File: src/rtl/led_pattern_sequencer.sv
// led_pattern_sequencer
//   Programmable-rate prescaler plus a pattern FSM that drives an LED vector
//   through one of four display modes (COUNT, SHIFT, BOUNCE, BLINK). Mode and
//   rate are reconfigured at run time through a valid/ready port.
// Ports
//   clk        in   clock, all logic on posedge
//   rst        in   asynchronous active-high reset
//   enable     in   run request; low returns to IDLE with LEDs dark
//   cfg_valid  in   configuration offered
//   cfg_ready  out  combinational; low only during the one-cycle SWITCH state
//   cfg_mode   in   0 COUNT, 1 SHIFT, 2 BOUNCE, 3 BLINK
//   cfg_rate   in   log2 cycles per step; values above LOG2DELAY clamp
//   led        out  registered pattern
//   tick       out  registered; high in each cycle led shows a new step
module led_pattern_sequencer #(
  parameter int unsigned BITS      = 4,
  parameter int unsigned LOG2DELAY = 22
) (
  input  logic            clk,
  input  logic            rst,
  input  logic            enable,
  input  logic            cfg_valid,
  output logic            cfg_ready,
  input  logic [1:0]      cfg_mode,
  input  logic [4:0]      cfg_rate,
  output logic [BITS-1:0] led,
  output logic            tick
);

  localparam int unsigned PW  = LOG2DELAY;
  localparam int unsigned PW1 = LOG2DELAY + 1;

  localparam logic [1:0] ST_IDLE   = 2'd0;
  localparam logic [1:0] ST_RUN    = 2'd1;
  localparam logic [1:0] ST_SWITCH = 2'd2;

  localparam logic [1:0] MODE_COUNT  = 2'd0;
  localparam logic [1:0] MODE_SHIFT  = 2'd1;
  localparam logic [1:0] MODE_BOUNCE = 2'd2;
  localparam logic [1:0] MODE_BLINK  = 2'd3;

  localparam logic [4:0] MAX_RATE = 5'(LOG2DELAY);

  logic [1:0]      state_q, state_d;
  logic [1:0]      mode_q, mode_d;
  logic [4:0]      rate_q, rate_d;
  logic [PW-1:0]   presc_q, presc_d;
  logic [BITS-1:0] led_q, led_d;
  logic            tick_q, tick_d;
  logic            dir_up_q, dir_up_d;

  logic            cfg_accept;
  logic            step;
  logic [PW1-1:0]  rate_onehot;
  logic [PW-1:0]   rate_mask;
  logic [BITS-1:0] led_step;
  logic            dir_step;

  function automatic logic [BITS-1:0] seed_of(input logic [1:0] m);
    return (m == MODE_SHIFT || m == MODE_BOUNCE) ? BITS'(1) : '0;
  endfunction

  assign cfg_ready  = (state_q != ST_SWITCH);
  assign cfg_accept = cfg_valid && cfg_ready;

  // Step when the low rate bits of the prescaler are all ones; rate 0 gives an
  // empty mask, so every RUN cycle is a step.
  assign rate_onehot = PW1'(1) << rate_q;
  assign rate_mask   = PW'(rate_onehot - PW1'(1));
  assign step        = (state_q == ST_RUN) && ((presc_q & rate_mask) == rate_mask);

  // Next pattern for the current mode.
  always_comb begin
    led_step = led_q;
    dir_step = dir_up_q;
    case (mode_q)
      MODE_COUNT:  led_step = led_q + BITS'(1);
      MODE_SHIFT:  led_step = {led_q[BITS-2:0], led_q[BITS-1]};
      MODE_BOUNCE: begin
        if (dir_up_q) begin
          if (led_q[BITS-1]) begin
            led_step = led_q >> 1;
            dir_step = 1'b0;
          end else begin
            led_step = led_q << 1;
          end
        end else begin
          if (led_q[0]) begin
            led_step = led_q << 1;
            dir_step = 1'b1;
          end else begin
            led_step = led_q >> 1;
          end
        end
      end
      MODE_BLINK:  led_step = ~led_q;
      default:     led_step = led_q;
    endcase
  end

  // Next-state logic; priority is cfg accept, then enable drop, then step.
  always_comb begin
    state_d  = state_q;
    mode_d   = mode_q;
    rate_d   = rate_q;
    presc_d  = presc_q;
    led_d    = led_q;
    tick_d   = 1'b0;
    dir_up_d = dir_up_q;

    case (state_q)
      ST_IDLE: begin
        presc_d = '0;
        led_d   = '0;
        if (cfg_accept) begin
          mode_d  = cfg_mode;
          rate_d  = (cfg_rate > MAX_RATE) ? MAX_RATE : cfg_rate;
          state_d = ST_SWITCH;
        end else if (enable) begin
          state_d  = ST_RUN;
          led_d    = seed_of(mode_q);
          dir_up_d = 1'b1;
        end
      end

      ST_RUN: begin
        presc_d = presc_q + PW'(1);
        if (cfg_accept) begin
          mode_d   = cfg_mode;
          rate_d   = (cfg_rate > MAX_RATE) ? MAX_RATE : cfg_rate;
          state_d  = ST_SWITCH;
          presc_d  = '0;
          led_d    = seed_of(cfg_mode);
          dir_up_d = 1'b1;
        end else if (!enable) begin
          state_d = ST_IDLE;
          presc_d = '0;
          led_d   = '0;
        end else if (step) begin
          led_d    = led_step;
          dir_up_d = dir_step;
          tick_d   = 1'b1;
        end
      end

      ST_SWITCH: begin
        presc_d = '0;
        if (enable) begin
          state_d  = ST_RUN;
          led_d    = seed_of(mode_q);
          dir_up_d = 1'b1;
        end else begin
          state_d = ST_IDLE;
          led_d   = '0;
        end
      end

      default: begin
        state_d = ST_IDLE;
        presc_d = '0;
        led_d   = '0;
      end
    endcase
  end

  // State and datapath registers.
  always_ff @(posedge clk or posedge rst) begin
    if (rst) begin
      state_q  <= ST_IDLE;
      mode_q   <= MODE_COUNT;
      rate_q   <= MAX_RATE;
      presc_q  <= '0;
      led_q    <= '0;
      tick_q   <= 1'b0;
      dir_up_q <= 1'b1;
    end else begin
      state_q  <= state_d;
      mode_q   <= mode_d;
      rate_q   <= rate_d;
      presc_q  <= presc_d;
      led_q    <= led_d;
      tick_q   <= tick_d;
      dir_up_q <= dir_up_d;
    end
  end

  assign led  = led_q;
  assign tick = tick_q;

endmodule

File: config.mk
export PLATFORM = asap7
export DESIGN_NAME = led_pattern_sequencer
export DESIGN_NICKNAME = d
export VERILOG_FILES = /design/src/rtl/led_pattern_sequencer.sv
export SDC_FILE = /design/constraint.sdc
export NUM_CORES = 1
export LEC_CHECK = 0
export BUFFER_PORTS_ARGS = -buffer_cell BUFx4_ASAP7_75t_R
export CORE_MARGIN = 1.2
export CORE_UTILIZATION = 44
export CORNER = BC
export CTS_CLUSTER_SIZE = 12
export DETAILED_ROUTE_END_ITERATION = 6
export GPL_TIMING_DRIVEN = 1
export PLACE_DENSITY = 0.66
export REMOVE_ABC_BUFFERS = 1
export SYNTH_ARGS = -nofsm -noshare
export SYNTH_HDL_FRONTEND = slang
export SYNTH_SLANG_ARGS = --single-unit
File: constraint.sdc
# times in ps, capacitances in fF
create_clock -name clk -period 400 [get_ports clk]
set_clock_uncertainty 5 [all_clocks]
set_input_delay 60 -clock clk [delete_from_list [all_inputs] [get_ports clk]]
set_output_delay 60 -clock clk [all_outputs]
set_load 5 [all_outputs]
-- Word level (Yosys, flattened, before mapping)
Cells that the tools add are included.
- add/subtract/negate cells: 3
- $lt $le $gt $ge: 1
- equality and inequality tests: 16
- shifts and indexed selects: 1
- mux-type cells: 36
- bitwise gates (word level): 2
- reduce and logical (&&, ||, !) cells: 11
- operators with widths (operator ; number):
    22-bit two-way mux ; 3
    4-bit two-way mux ; 6
    22-bit by 1-bit adder with 22-bit output (second input constant) ; 1
    22-bit AND ; 1
    22-bit equality test ; 1
    1-bit by 5-bit left shift with 22-bit output (first input constant) ; 1
    22-bit by 1-bit subtractor with 22-bit output (second input constant) ; 1
    1-bit two-way mux ; 18
    4-bit case mux with 4 select lines ; 1
    3-bit inequality test (second input constant) ; 4
    4-bit case mux with 3 select lines ; 1
    2-bit equality test (second input constant) ; 4
    2-bit two-way mux ; 4
    2-bit by 1-bit equality test with 1-bit output (second input constant) ; 3
    2-bit case mux with 3 select lines ; 1
    5-bit greater-than comparator (second input constant) ; 1
    5-bit two-way mux ; 1
    5-bit AND reduction ; 1
    4-bit by 1-bit adder with 4-bit output (second input constant) ; 1
    2-bit logical NOT ; 2
    2-bit inequality test (second input constant) ; 2
    4-bit inequality test (second input constant) ; 1
    4-bit NOT ; 1
    2-bit AND reduction ; 2
    other kinds (6) ; 8
- register bits after elaboration: 37
- input bits: 11
- output and inout port bits: 6
- logic and storage cells: 77

-- Longest topological paths before layout
Gate-level depths: netlist of run 1.
- depth after elaboration: 9
- gate-level depth with buffers: 9

-- Worst setup path before layout of run 1
OpenSTA, ideal clock, no wires.
- kind: flip-flop to flip-flop
- start point: reg presc_q[2]
- end point: reg presc_q[21]
- library setup time: 14.6 ps
- data arrival time: 274.3 ps
- setup slack: 106.2 ps
- stages on the path, launching flop included: 9
- path buffers: 1
- path through: DFFASRHQNx1 OR4x1 BUFx3 OR4x1 OR5x1 OR3x1 OR3x1 XOR2x2 AND2x4
- word-level cells in the longest chain between the ends: 4
- ends and longest elaborated chain (element ; line ; RTL):
    start: declaration ; 47 ; logic [PW-1:0] presc_q, presc_d;
    start signal: assignment ; 180 ; presc_q <= presc_d;
    22-bit by 1-bit adder with 22-bit output ; 127 ; presc_d = presc_q + PW'(1);
    22-bit two-way mux ; 135 ; end else if (!enable) begin
    22-bit two-way mux ; 128 ; if (cfg_accept) begin
    22-bit two-way mux ; 111 ; case (state_q)
    net presc_d[21] ; 47 ;
The timed path passes the listed nets, and every way through them passes these cells.
A chain may end at the register's enable or synchronous reset.

-- Worst setup path after layout of run 1
Ends and elaborated chain as after synthesis.

==> report_table.html, run 1 <==
<table>
<tr><th>Metric</th><th>Value</th></tr>
<tr><th colspan="2">Worst setup path</th></tr>
<tr><td>Worst flop-to-flop path startpoint</td><td>presc_q[2]$_DFF_PP0_</td></tr>
<tr><td>Critical Path Source Type</td><td>register</td></tr>
<tr><td>Worst Path Required</td><td>423 ps</td></tr>
<tr><td>Timing startpoint of the critical path</td><td>presc_q[2]$_DFF_PP0_</td></tr>
<tr><td>Worst setup path endpoint</td><td>presc_q[21]$_DFF_PP0_</td></tr>
<tr><td>Critical Path AT</td><td>around 340 ps</td></tr>
<tr><td>Worst reg2reg setup slack</td><td>86 ps</td></tr>
<tr><td>CP endpoint kind</td><td>register</td></tr>
<tr><td>Critical R2R Capture</td><td>presc_q[21]$_DFF_PP0_</td></tr>
<tr><td>Class of the most critical setup path</td><td>register to register</td></tr>
<tr><td>CP Max Fanout</td><td>9</td></tr>
<tr><td>Depth of the worst register-to-register path</td><td>7</td></tr>
<tr><th colspan="2">Floorplanning</th></tr>
<tr><td>Full die area</td><td>126 um^2</td></tr>
<tr><td>Die extent in y</td><td>~11 um</td></tr>
<tr><td>Chip width</td><td>11.2 um</td></tr>
<tr><td>Placeable Area</td><td>75.6 um^2</td></tr>
<tr><td>Initial cell density of the core</td><td>roughly 45%</td></tr>
<tr><td>Top Ports</td><td>17</td></tr>
<tr><td>Number of rows in the core area</td><td>32</td></tr>
<tr><th colspan="2">Synth</th></tr>
<tr><td>FF+latch count, synth</td><td>37</td></tr>
<tr><td>Post-synth cell types</td><td>31</td></tr>
<tr><td>Area of the mapped netlist</td><td>34.3 um^2</td></tr>
<tr><td>Mapped Cells</td><td>255</td></tr>
<tr><td>Synthesized area per cell</td><td>0.134 um^2</td></tr>
<tr><td>Sequential element share of the synthesized area</td><td>40.9%</td></tr>
<tr><td>Count of warnings emitted by yosys</td><td>1</td></tr>
<tr><td>Top area cells in the synthesized netlist</td><td>DFFASRHQNx1_ASAP7_75t_R, AND3x1_ASAP7_75t_R, NAND2x1_ASAP7_75t_R</td></tr>
<tr><td>Library cell occupying the most area in the post-synthesis netlist</td><td>DFFASRHQNx1_ASAP7_75t_R</td></tr>
<tr><td>Portion of synthesized cell area occupied by the leading cell type</td><td>40.9%</td></tr>
<tr><th colspan="2">Pwr</th></tr>
<tr><td>Internal power</td><td>between 0.0001 and 0.00015 W</td></tr>
<tr><td>Logic pwr share</td><td>24.8%</td></tr>
<tr><td>Leakage</td><td>18.7 nW</td></tr>
<tr><td>Clock network fraction of total power</td><td>31.1%</td></tr>
<tr><td>Switching share of power</td><td>38.7%</td></tr>
<tr><td>Power density of the placed cells</td><td>6030 mW/mm^2</td></tr>
<tr><td>Switching power</td><td>0.0000912 W</td></tr>
<tr><td>Worst IR Drop VDD</td><td>1.59 mV</td></tr>
<tr><td>Share of power burned in registers</td><td>44.0%</td></tr>
<tr><th colspan="2">Clock network</th></tr>
<tr><td>Clock net sink count</td><td>37</td></tr>
<tr><td>Number of buffers inserted during clock tree synthesis</td><td>5</td></tr>
<tr><td>Clk pin slew, worst setup/hold paths</td><td>27 ps</td></tr>
<tr><td>Clock tree from TritonCTS</td><td>built</td></tr>
<tr><td>Clock latency reported for the late side of the worst-skew pair</td><td>between 40 and 50 ps</td></tr>
<tr><td>Gates resized, CTS repair</td><td>0</td></tr>
<tr><td>Max H-tree Level</td><td>2</td></tr>
<tr><td>Post CTS Setup Buffer Count</td><td>0</td></tr>
<tr><td>Clock Tree Root</td><td>BUFx2_ASAP7_75t_R</td></tr>
<tr><td>Number of buffers on the longest clock path</td><td>2</td></tr>
<tr><td>Cts-stage hold buffer count</td><td>0</td></tr>
<tr><th colspan="2">Routing</th></tr>
<tr><td>Count of nets left with antenna violations after detail routing</td><td>0</td></tr>
<tr><td>Final WL</td><td>620 um</td></tr>
<tr><td>Per-cell via count in the routed design</td><td>6.69</td></tr>
<tr><td>Via count</td><td>2,457</td></tr>
<tr><td>Residual DRC</td><td>0</td></tr>
<tr><td>Iteration-0 DRC Markers</td><td>53</td></tr>
<tr><td>DR WL/cell</td><td>1.69 um</td></tr>
<tr><td>DRT Pass-1 Iters</td><td>4</td></tr>
<tr><th colspan="2">Place</th></tr>
<tr><td>Setup slack at placement</td><td>91.8 ps</td></tr>
<tr><td>PortBufs</td><td>16</td></tr>
<tr><td>Global placer's final weighted congestion</td><td>0.555</td></tr>
<tr><td>Detailed-placement wirelength estimate</td><td>469 um</td></tr>
<tr><th colspan="2">Global routing</th></tr>
<tr><td>Number of global-route vias before repair</td><td>2,270</td></tr>
<tr><td>GRT Total Usage</td><td>about 6.4%</td></tr>
<tr><td>Maximum number of pins on one net before global-route repair</td><td>25</td></tr>
<tr><td>Total global routing overflow</td><td>0</td></tr>
<tr><td>Wire length of the first global-routing pass</td><td>1060 um</td></tr>
<tr><th colspan="2">Timing</th></tr>
<tr><td>Measured slew at the worst slew-check pin</td><td>145 ps</td></tr>
<tr><td>Least setup slack across all paths after layout</td><td>85.7 ps</td></tr>
<tr><td>Final critical-path required period</td><td>around 310 ps</td></tr>
<tr><td>Slew Limit Fails</td><td>0</td></tr>
<tr><td>Setup-violating endpoint count in the final report</td><td>0</td></tr>
<tr><td>Achievable Freq</td><td>3.18 GHz</td></tr>
<tr><td>Setup total negative slack</td><td>0 ps</td></tr>
<tr><td>Final critical-path share of the clock period</td><td>78.6%</td></tr>
<tr><td>Unrepaired setup endpoints after global routing</td><td>no</td></tr>
<tr><td>Max-slew headroom</td><td>between 50% and 60%</td></tr>
<tr><td>Final-report hold violation count</td><td>0</td></tr>
<tr><th colspan="2">Cells and area</th></tr>
<tr><td>NumNets Final</td><td>313</td></tr>
<tr><td>Final-layout fill cell count</td><td>approximately 440</td></tr>
<tr><td>Commonest cells after routing, fill and taps aside</td><td>DFFASRHQNx1_ASAP7_75t_R, TIEHIx1_ASAP7_75t_R, AND3x1_ASAP7_75t_R</td></tr>
<tr><td>Share of layout cells above drive strength 1</td><td>27.7%</td></tr>
<tr><td>Synthesis-to-layout area growth</td><td>14.0%</td></tr>
<tr><td>Multi-input combinational cell area</td><td>18.1 um^2</td></tr>
<tr><td>Antenna Diode Count</td><td>0</td></tr>
<tr><td>Storage cell area</td><td>14.0 um^2</td></tr>
<tr><th colspan="2">Worst hold path</th></tr>
<tr><td>Path type of the worst min-delay path</td><td>primary input to register</td></tr>
<tr><th colspan="2">Run status</th></tr>
<tr><td>Run status</td><td>finished, final reports clean</td></tr>
<tr><th colspan="2">Job</th></tr>
<tr><td>Max cap viols</td><td>0</td></tr>
</table>
-- cells by family (layout without fill, tap and decap cells) --
| kind of cell | Yosys count | after routing | share of synthesized area [%] |
|---|---|---|---|
| simple gates | 108 | 108 | 28.5 |
| compound gates | 62 | 62 | 20.5 |
| buf+inv | 39 | 51 | 6.13 |
| flops | 37 | 37 | 40.9 |
| xor+xnor | 8 | 8 | 3.74 |
| other cells | 1 | 37 | 0.128 |
-- sequential cells by signal (all words and copies together) (netlist names) --
signal and count:
dir_up_q 1, state_q 2, rate_q 5, tick 1
presc_q 22, led 4, mode_q 2
-- layout make-up --
| cell class | instances | area share, % |
|---|---|---|
| Tie cell | 37 | 4.14 |
| Multi-Input combinational cell | 178 | 46.3 |
| Clock inverter | 2 | 0.448 |
| Sequential cell | 37 | 35.9 |
| Tap cell | 64 | 4.77 |
| Clock buffer | 6 | 1.12 |
| Inverter | 26 | 2.91 |
| Timing Repair Buffer | 17 | 4.40 |
-- layer usage --
layer  routed length, um  up-vias  GRT usage [%]  part of all wire, %
M1                     -      944              -                    -
M2                   258     1376           15.5                   42
M3                   307      122           12.4                   50
M4                    40       15           1.54                  6.5
M5                    14        0           1.86                  2.3
M6                     0        0              0                    0
M7                     0        -              0                    0
-- worst min path at each step --
stage | startpoint | depth (start not counted) | slack (ps) | end
2_1_floorplan | presc_q[7]$_DFF_PP0_ | 2 | 42 | presc_q[7]$_DFF_PP0_
3_3_place_gp | presc_q[7]$_DFF_PP0_ | 2 | 44 | presc_q[7]$_DFF_PP0_
3_5_place_dp | presc_q[7]$_DFF_PP0_ | 2 | 45 | presc_q[7]$_DFF_PP0_
4_1_cts | cfg_rate[0] | 2 | 29 | rate_q[0]$_DFFE_PP0P_
5_1_grt | cfg_rate[0] | 2 | 27 | rate_q[0]$_DFFE_PP0P_
6_report | cfg_rate[0] | 2 | 30 | rate_q[0]$_DFFE_PP0P_
-- synthesized netlist by cell type --
master                   instances
DFFASRHQNx1_ASAP7_75t_R         37
AND3x1_ASAP7_75t_R              27
INVx1_ASAP7_75t_R               26
NAND2x1_ASAP7_75t_R             23
AO21x1_ASAP7_75t_R              22
OR2x2_ASAP7_75t_R               16
OR3x1_ASAP7_75t_R               16
BUFx2_ASAP7_75t_R               12
AND2x2_ASAP7_75t_R              10
OA21x2_ASAP7_75t_R              10
OA211x2_ASAP7_75t_R              8
OR4x1_ASAP7_75t_R                7
XOR2x2_ASAP7_75t_R               7
AOI211x1_ASAP7_75t_R             5
AOI21x1_ASAP7_75t_R              4
AND4x1_ASAP7_75t_R               3
OA22x2_ASAP7_75t_R               3
OAI21x1_ASAP7_75t_R              3
AO222x2_ASAP7_75t_R              2
AO32x1_ASAP7_75t_R               2
NOR2x1_ASAP7_75t_R               2
AND2x4_ASAP7_75t_R               1
AND5x1_ASAP7_75t_R               1
AO22x1_ASAP7_75t_R               1
AOI22x1_ASAP7_75t_R              1
BUFx3_ASAP7_75t_R                1
NOR3x1_ASAP7_75t_R               1
OA222x2_ASAP7_75t_R              1
OR5x1_ASAP7_75t_R                1
TIEHIx1_ASAP7_75t_R              1
XNOR2x2_ASAP7_75t_R              1
-- worst max-delay path, stage by stage (launching register included) --
cell and delay, ps:
DFFASRHQNx1_ASAP7_75t_R 59, OR4x1_ASAP7_75t_R 50, OR4x1_ASAP7_75t_R 43, OR5x1_ASAP7_75t_R 46, OR3x1_ASAP7_75t_R 31, OR3x1_ASAP7_75t_R 26
XOR2x2_ASAP7_75t_R 26, AND2x4_ASAP7_75t_R 13
-- stage by stage --
step	cell area, um^2	instances	hold slack (ps)	util (%)	power, W
final	39.1	367	30.5	51.7	0.000236
after global routing	39.1	367	27.4	51.7	0.000244
after global placement	38.5	359	44.0	50.9	0.000165
after detailed placement	38.5	359	44.6	50.9	0.000165
after floorplan	34.9	278	41.8	-	0.000152
after CTS	39.1	367	28.7	51.7	0.000237
-- power by group through the flow --
stage                     Combinational, W  Sequential (W)   Clock, W
after floorplan                  0.0000473        0.000105          0
after global placement           0.0000582        0.000107          0
after detailed placement         0.0000581        0.000107          0
after CTS                        0.0000582        0.000104  0.0000748
after global routing             0.0000613        0.000105  0.0000785
final                            0.0000585        0.000104  0.0000735
Power figures use the tool's default switching activity.
==> inputs of run 2 (changes only) <==
==> constraint.sdc (replaced) <==
# times in ps, capacitances in fF
create_clock -name clk -period 330 [get_ports clk]
set_clock_uncertainty 5 [all_clocks]
set_input_delay 49.5 -clock clk [delete_from_list [all_inputs] [get_ports clk]]
set_output_delay 49.5 -clock clk [all_outputs]
set_load 5 [all_outputs]
==> report_table.html, run 2 (synthesis results as in run 1) <==
<table>
<tr><th>Metric</th><th>Value</th></tr>
<tr><th colspan="2">Run status</th></tr>
<tr><td>Run status</td><td>finished, final reports clean</td></tr>
<tr><th colspan="2">Worst setup path</th></tr>
<tr><td>Worst Path Required</td><td>351 ps (-72 ps)</td></tr>
<tr><td>Critical Path AT</td><td>321 ps (-16 ps)</td></tr>
<tr><td>CP endpoint kind</td><td>register</td></tr>
<tr><td>CP Max Fanout</td><td>5 (-4)</td></tr>
<tr><td>CP Cell Sequence</td><td>OR4x1 -&gt; OR4x1 -&gt; OR5x1 -&gt; OR3x1 -&gt; OR3x1 -&gt; XOR2x2 -&gt; AND2x4</td></tr>
<tr><td>Stage delay of the slowest cell on the critical path</td><td>55 ps (-4 ps)</td></tr>
<tr><td>Class of the most critical setup path</td><td>register to register</td></tr>
<tr><td>Crit-path leading delay family</td><td>simple AND/OR/NAND/NOR gates</td></tr>
<tr><td>Critical Path Source Type</td><td>register</td></tr>
<tr><td>Total buffers and inverters traversed by the critical path</td><td>0 (unchanged)</td></tr>
<tr><td>Highest-delay cell along the critical path</td><td>DFFASRHQNx1_ASAP7_75t_R</td></tr>
<tr><td>Worst reg2reg setup slack</td><td>30 ps (-56 ps)</td></tr>
<tr><th colspan="2">Job</th></tr>
<tr><td>Max cap viols</td><td>0 (unchanged)</td></tr>
<tr><th colspan="2">Timing</th></tr>
<tr><td>Measured slew at the worst slew-check pin</td><td>152 ps (+6.52 ps)</td></tr>
<tr><td>Final critical-path required period</td><td>300 ps (-14.2 ps)</td></tr>
<tr><td>Achievable Freq</td><td>3.33 GHz (+4.7%)</td></tr>
<tr><td>Slew Limit Fails</td><td>0 (unchanged)</td></tr>
<tr><td>Final critical-path share of the clock period</td><td>90.9% (+12 points)</td></tr>
<tr><td>Setup total negative slack</td><td>0 ps (unchanged)</td></tr>
<tr><td>Final-report hold violation count</td><td>0 (unchanged)</td></tr>
<tr><td>Setup-violating endpoint count in the final report</td><td>0 (unchanged)</td></tr>
<tr><td>Max-slew headroom</td><td>52.6% (-2.0 points)</td></tr>
<tr><td>Unrepaired setup endpoints after global routing</td><td>no</td></tr>
<tr><th colspan="2">Global routing</th></tr>
<tr><td>Total global routing overflow</td><td>0 (unchanged)</td></tr>
<tr><td>Maximum number of pins on one net before global-route repair</td><td>25 (unchanged)</td></tr>
<tr><td>Wire length of the first global-routing pass</td><td>1020 um (-3.5%)</td></tr>
<tr><td>Number of global-route vias before repair</td><td>2,208 (-2.7%)</td></tr>
<tr><td>GRT Total Usage</td><td>6.18% (-0.24 points)</td></tr>
<tr><th colspan="2">Routing</th></tr>
<tr><td>Count of nets left with antenna violations after detail routing</td><td>0 (unchanged)</td></tr>
<tr><td>DR WL/cell</td><td>1.66 um (-1.5%)</td></tr>
<tr><td>Iteration-0 DRC Markers</td><td>73 (+38%)</td></tr>
<tr><td>Via count</td><td>2,433 (-0.98%)</td></tr>
<tr><td>DRT Pass-1 Iters</td><td>3 (-1)</td></tr>
<tr><td>Residual DRC</td><td>0 (unchanged)</td></tr>
<tr><td>Final WL</td><td>611 um (-1.5%)</td></tr>
<tr><td>Per-cell via count in the routed design</td><td>6.63 (-0.98%)</td></tr>
<tr><th colspan="2">Pwr</th></tr>
<tr><td>Switching power</td><td>0.000101 W (+11%)</td></tr>
<tr><td>Logic pwr share</td><td>24.8% (about the same)</td></tr>
<tr><td>Clock network fraction of total power</td><td>31.2% (about the same)</td></tr>
<tr><td>Internal power</td><td>0.000185 W (+28%)</td></tr>
<tr><td>Power density of the placed cells</td><td>7300 mW/mm^2 (+21%)</td></tr>
<tr><td>Switching share of power</td><td>35.4% (-3.2 points)</td></tr>
<tr><td>Share of power burned in registers</td><td>44.0% (about the same)</td></tr>
<tr><td>Leakage</td><td>18.9 nW (+0.95%)</td></tr>
<tr><td>Worst IR Drop VDD</td><td>1.81 mV (+14%)</td></tr>
<tr><th colspan="2">Place</th></tr>
<tr><td>Placed Instances</td><td>360 (+0.28%)</td></tr>
<tr><td>Detailed-placement wirelength estimate</td><td>466 um (-0.77%)</td></tr>
<tr><td>PortBufs</td><td>16 (unchanged)</td></tr>
<tr><td>Global placer's final weighted congestion</td><td>0.564 (+1.7%)</td></tr>
<tr><td>Post-place instance area</td><td>38.6 um^2 (+0.23%)</td></tr>
<tr><th colspan="2">Cells and area</th></tr>
<tr><td>Antenna Diode Count</td><td>0 (unchanged)</td></tr>
<tr><td>Commonest cells after routing, fill and taps aside</td><td>DFFASRHQNx1_ASAP7_75t_R, TIEHIx1_ASAP7_75t_R, AND3x1_ASAP7_75t_R</td></tr>
<tr><td>Largest register FFs</td><td>22 (unchanged)</td></tr>
<tr><td>Share of layout cells above drive strength 1</td><td>27.7% (unchanged)</td></tr>
<tr><td>NumNets Final</td><td>314 (+0.32%)</td></tr>
<tr><td>Count of non-filler cells in the finished layout</td><td>367 (unchanged)</td></tr>
<tr><td>Utilization after layout</td><td>51.8% (+0.12 points)</td></tr>
<tr><td>Synthesis-to-layout area growth</td><td>14.3%</td></tr>
<tr><td>Post-Layout Inst Area</td><td>39.2 um^2 (+0.22%)</td></tr>
<tr><td>Biggest register</td><td>presc_q</td></tr>
<tr><th colspan="2">Clock network</th></tr>
<tr><td>Number of buffers inserted during clock tree synthesis</td><td>5 (unchanged)</td></tr>
<tr><td>Clock net sink count</td><td>37 (unchanged)</td></tr>
<tr><td>Cts-stage hold buffer count</td><td>0 (unchanged)</td></tr>
<tr><td>Clk pin slew, worst setup/hold paths</td><td>23 ps (-4 ps)</td></tr>
<tr><td>Max H-tree Level</td><td>2 (unchanged)</td></tr>
<tr><td>Post CTS Setup Buffer Count</td><td>0 (unchanged)</td></tr>
<tr><td>Number of buffers on the longest clock path</td><td>2 (unchanged)</td></tr>
<tr><td>Clock tree from TritonCTS</td><td>built</td></tr>
<tr><td>Clock latency reported for the late side of the worst-skew pair</td><td>38 ps (-2 ps)</td></tr>
<tr><td>Gates resized, CTS repair</td><td>0 (unchanged)</td></tr>
<tr><td>Clock Tree Root</td><td>BUFx2_ASAP7_75t_R</td></tr>
<tr><th colspan="2">Floorplanning</th></tr>
<tr><td>Initial cell density of the core</td><td>45.4% (unchanged)</td></tr>
<tr><td>Placeable Area</td><td>75.6 um^2 (unchanged)</td></tr>
<tr><td>Top Ports</td><td>17 (unchanged)</td></tr>
<tr><td>Full die area</td><td>126 um^2 (unchanged)</td></tr>
<tr><td>Chip width</td><td>11.2 um (unchanged)</td></tr>
<tr><td>Number of rows in the core area</td><td>32 (unchanged)</td></tr>
<tr><td>Die extent in y</td><td>11.2 um (unchanged)</td></tr>
<tr><th colspan="2">Worst hold path</th></tr>
<tr><td>Path type of the worst min-delay path</td><td>primary input to register</td></tr>
</table>
run 2: layout make-up:
class	count	area, um^2
fillers	437	36.4
tie cells	37	1.62
clock buffers	7	0.612
multi-input cells	178	18.1
inverters	26	1.14
repair buffers	18	1.81
well taps	64	1.87
flip-flops and latches	37	14.0
run 2: path summary, 6_finish.rpt:
kind                                               to  cells after the start            startpoint
worst min register to register   presc_q[7]$_DFF_PP0_                      2  presc_q[7]$_DFF_PP0_
worst min-delay path            rate_q[0]$_DFFE_PP0P_                      2           cfg_rate[0]
min in group asynchronous        presc_q[5]$_DFF_PP0_                      2                   rst
worst max-delay path            presc_q[21]$_DFF_PP0_                      7  presc_q[4]$_DFF_PP0_
worst max register to register  presc_q[21]$_DFF_PP0_                      7  presc_q[4]$_DFF_PP0_
max in group asynchronous        presc_q[2]$_DFF_PP0_                      3                   rst
run 2: layer usage:
layer  track usage [%]  routed length (um)  up-vias
M7                   0                   0        -
M6                   0                   0        0
M5                1.46                  12        0
M4                1.77                  50       13
M3                11.5                 287      125
M2                15.5                 261     1350
M1                   -                   -      945
run 2: power by group through the flow:
stage / clock, W / combinational, W / sequential (W)
floorplan: 0 / 0.0000573 / 0.000127
global placement: 0 / 0.0000706 / 0.000129
detailed placement: 0 / 0.0000706 / 0.000129
CTS: 0.0000901 / 0.0000708 / 0.000126
global route: 0.0000953 / 0.0000745 / 0.000127
finish: 0.0000892 / 0.0000708 / 0.000126
run 2: metrics by stage:
stage	power, W	hold slack [ps]	setup slack, ps
6_report	0.000286	22.4	29.9
5_1_grt	0.000297	20.0	24.1
4_1_cts	0.000286	21.5	31.4
3_5_place_dp	0.000200	43.8	34.7
3_3_place_gp	0.000200	43.8	36.4
2_1_floorplan	0.000184	41.8	34.6
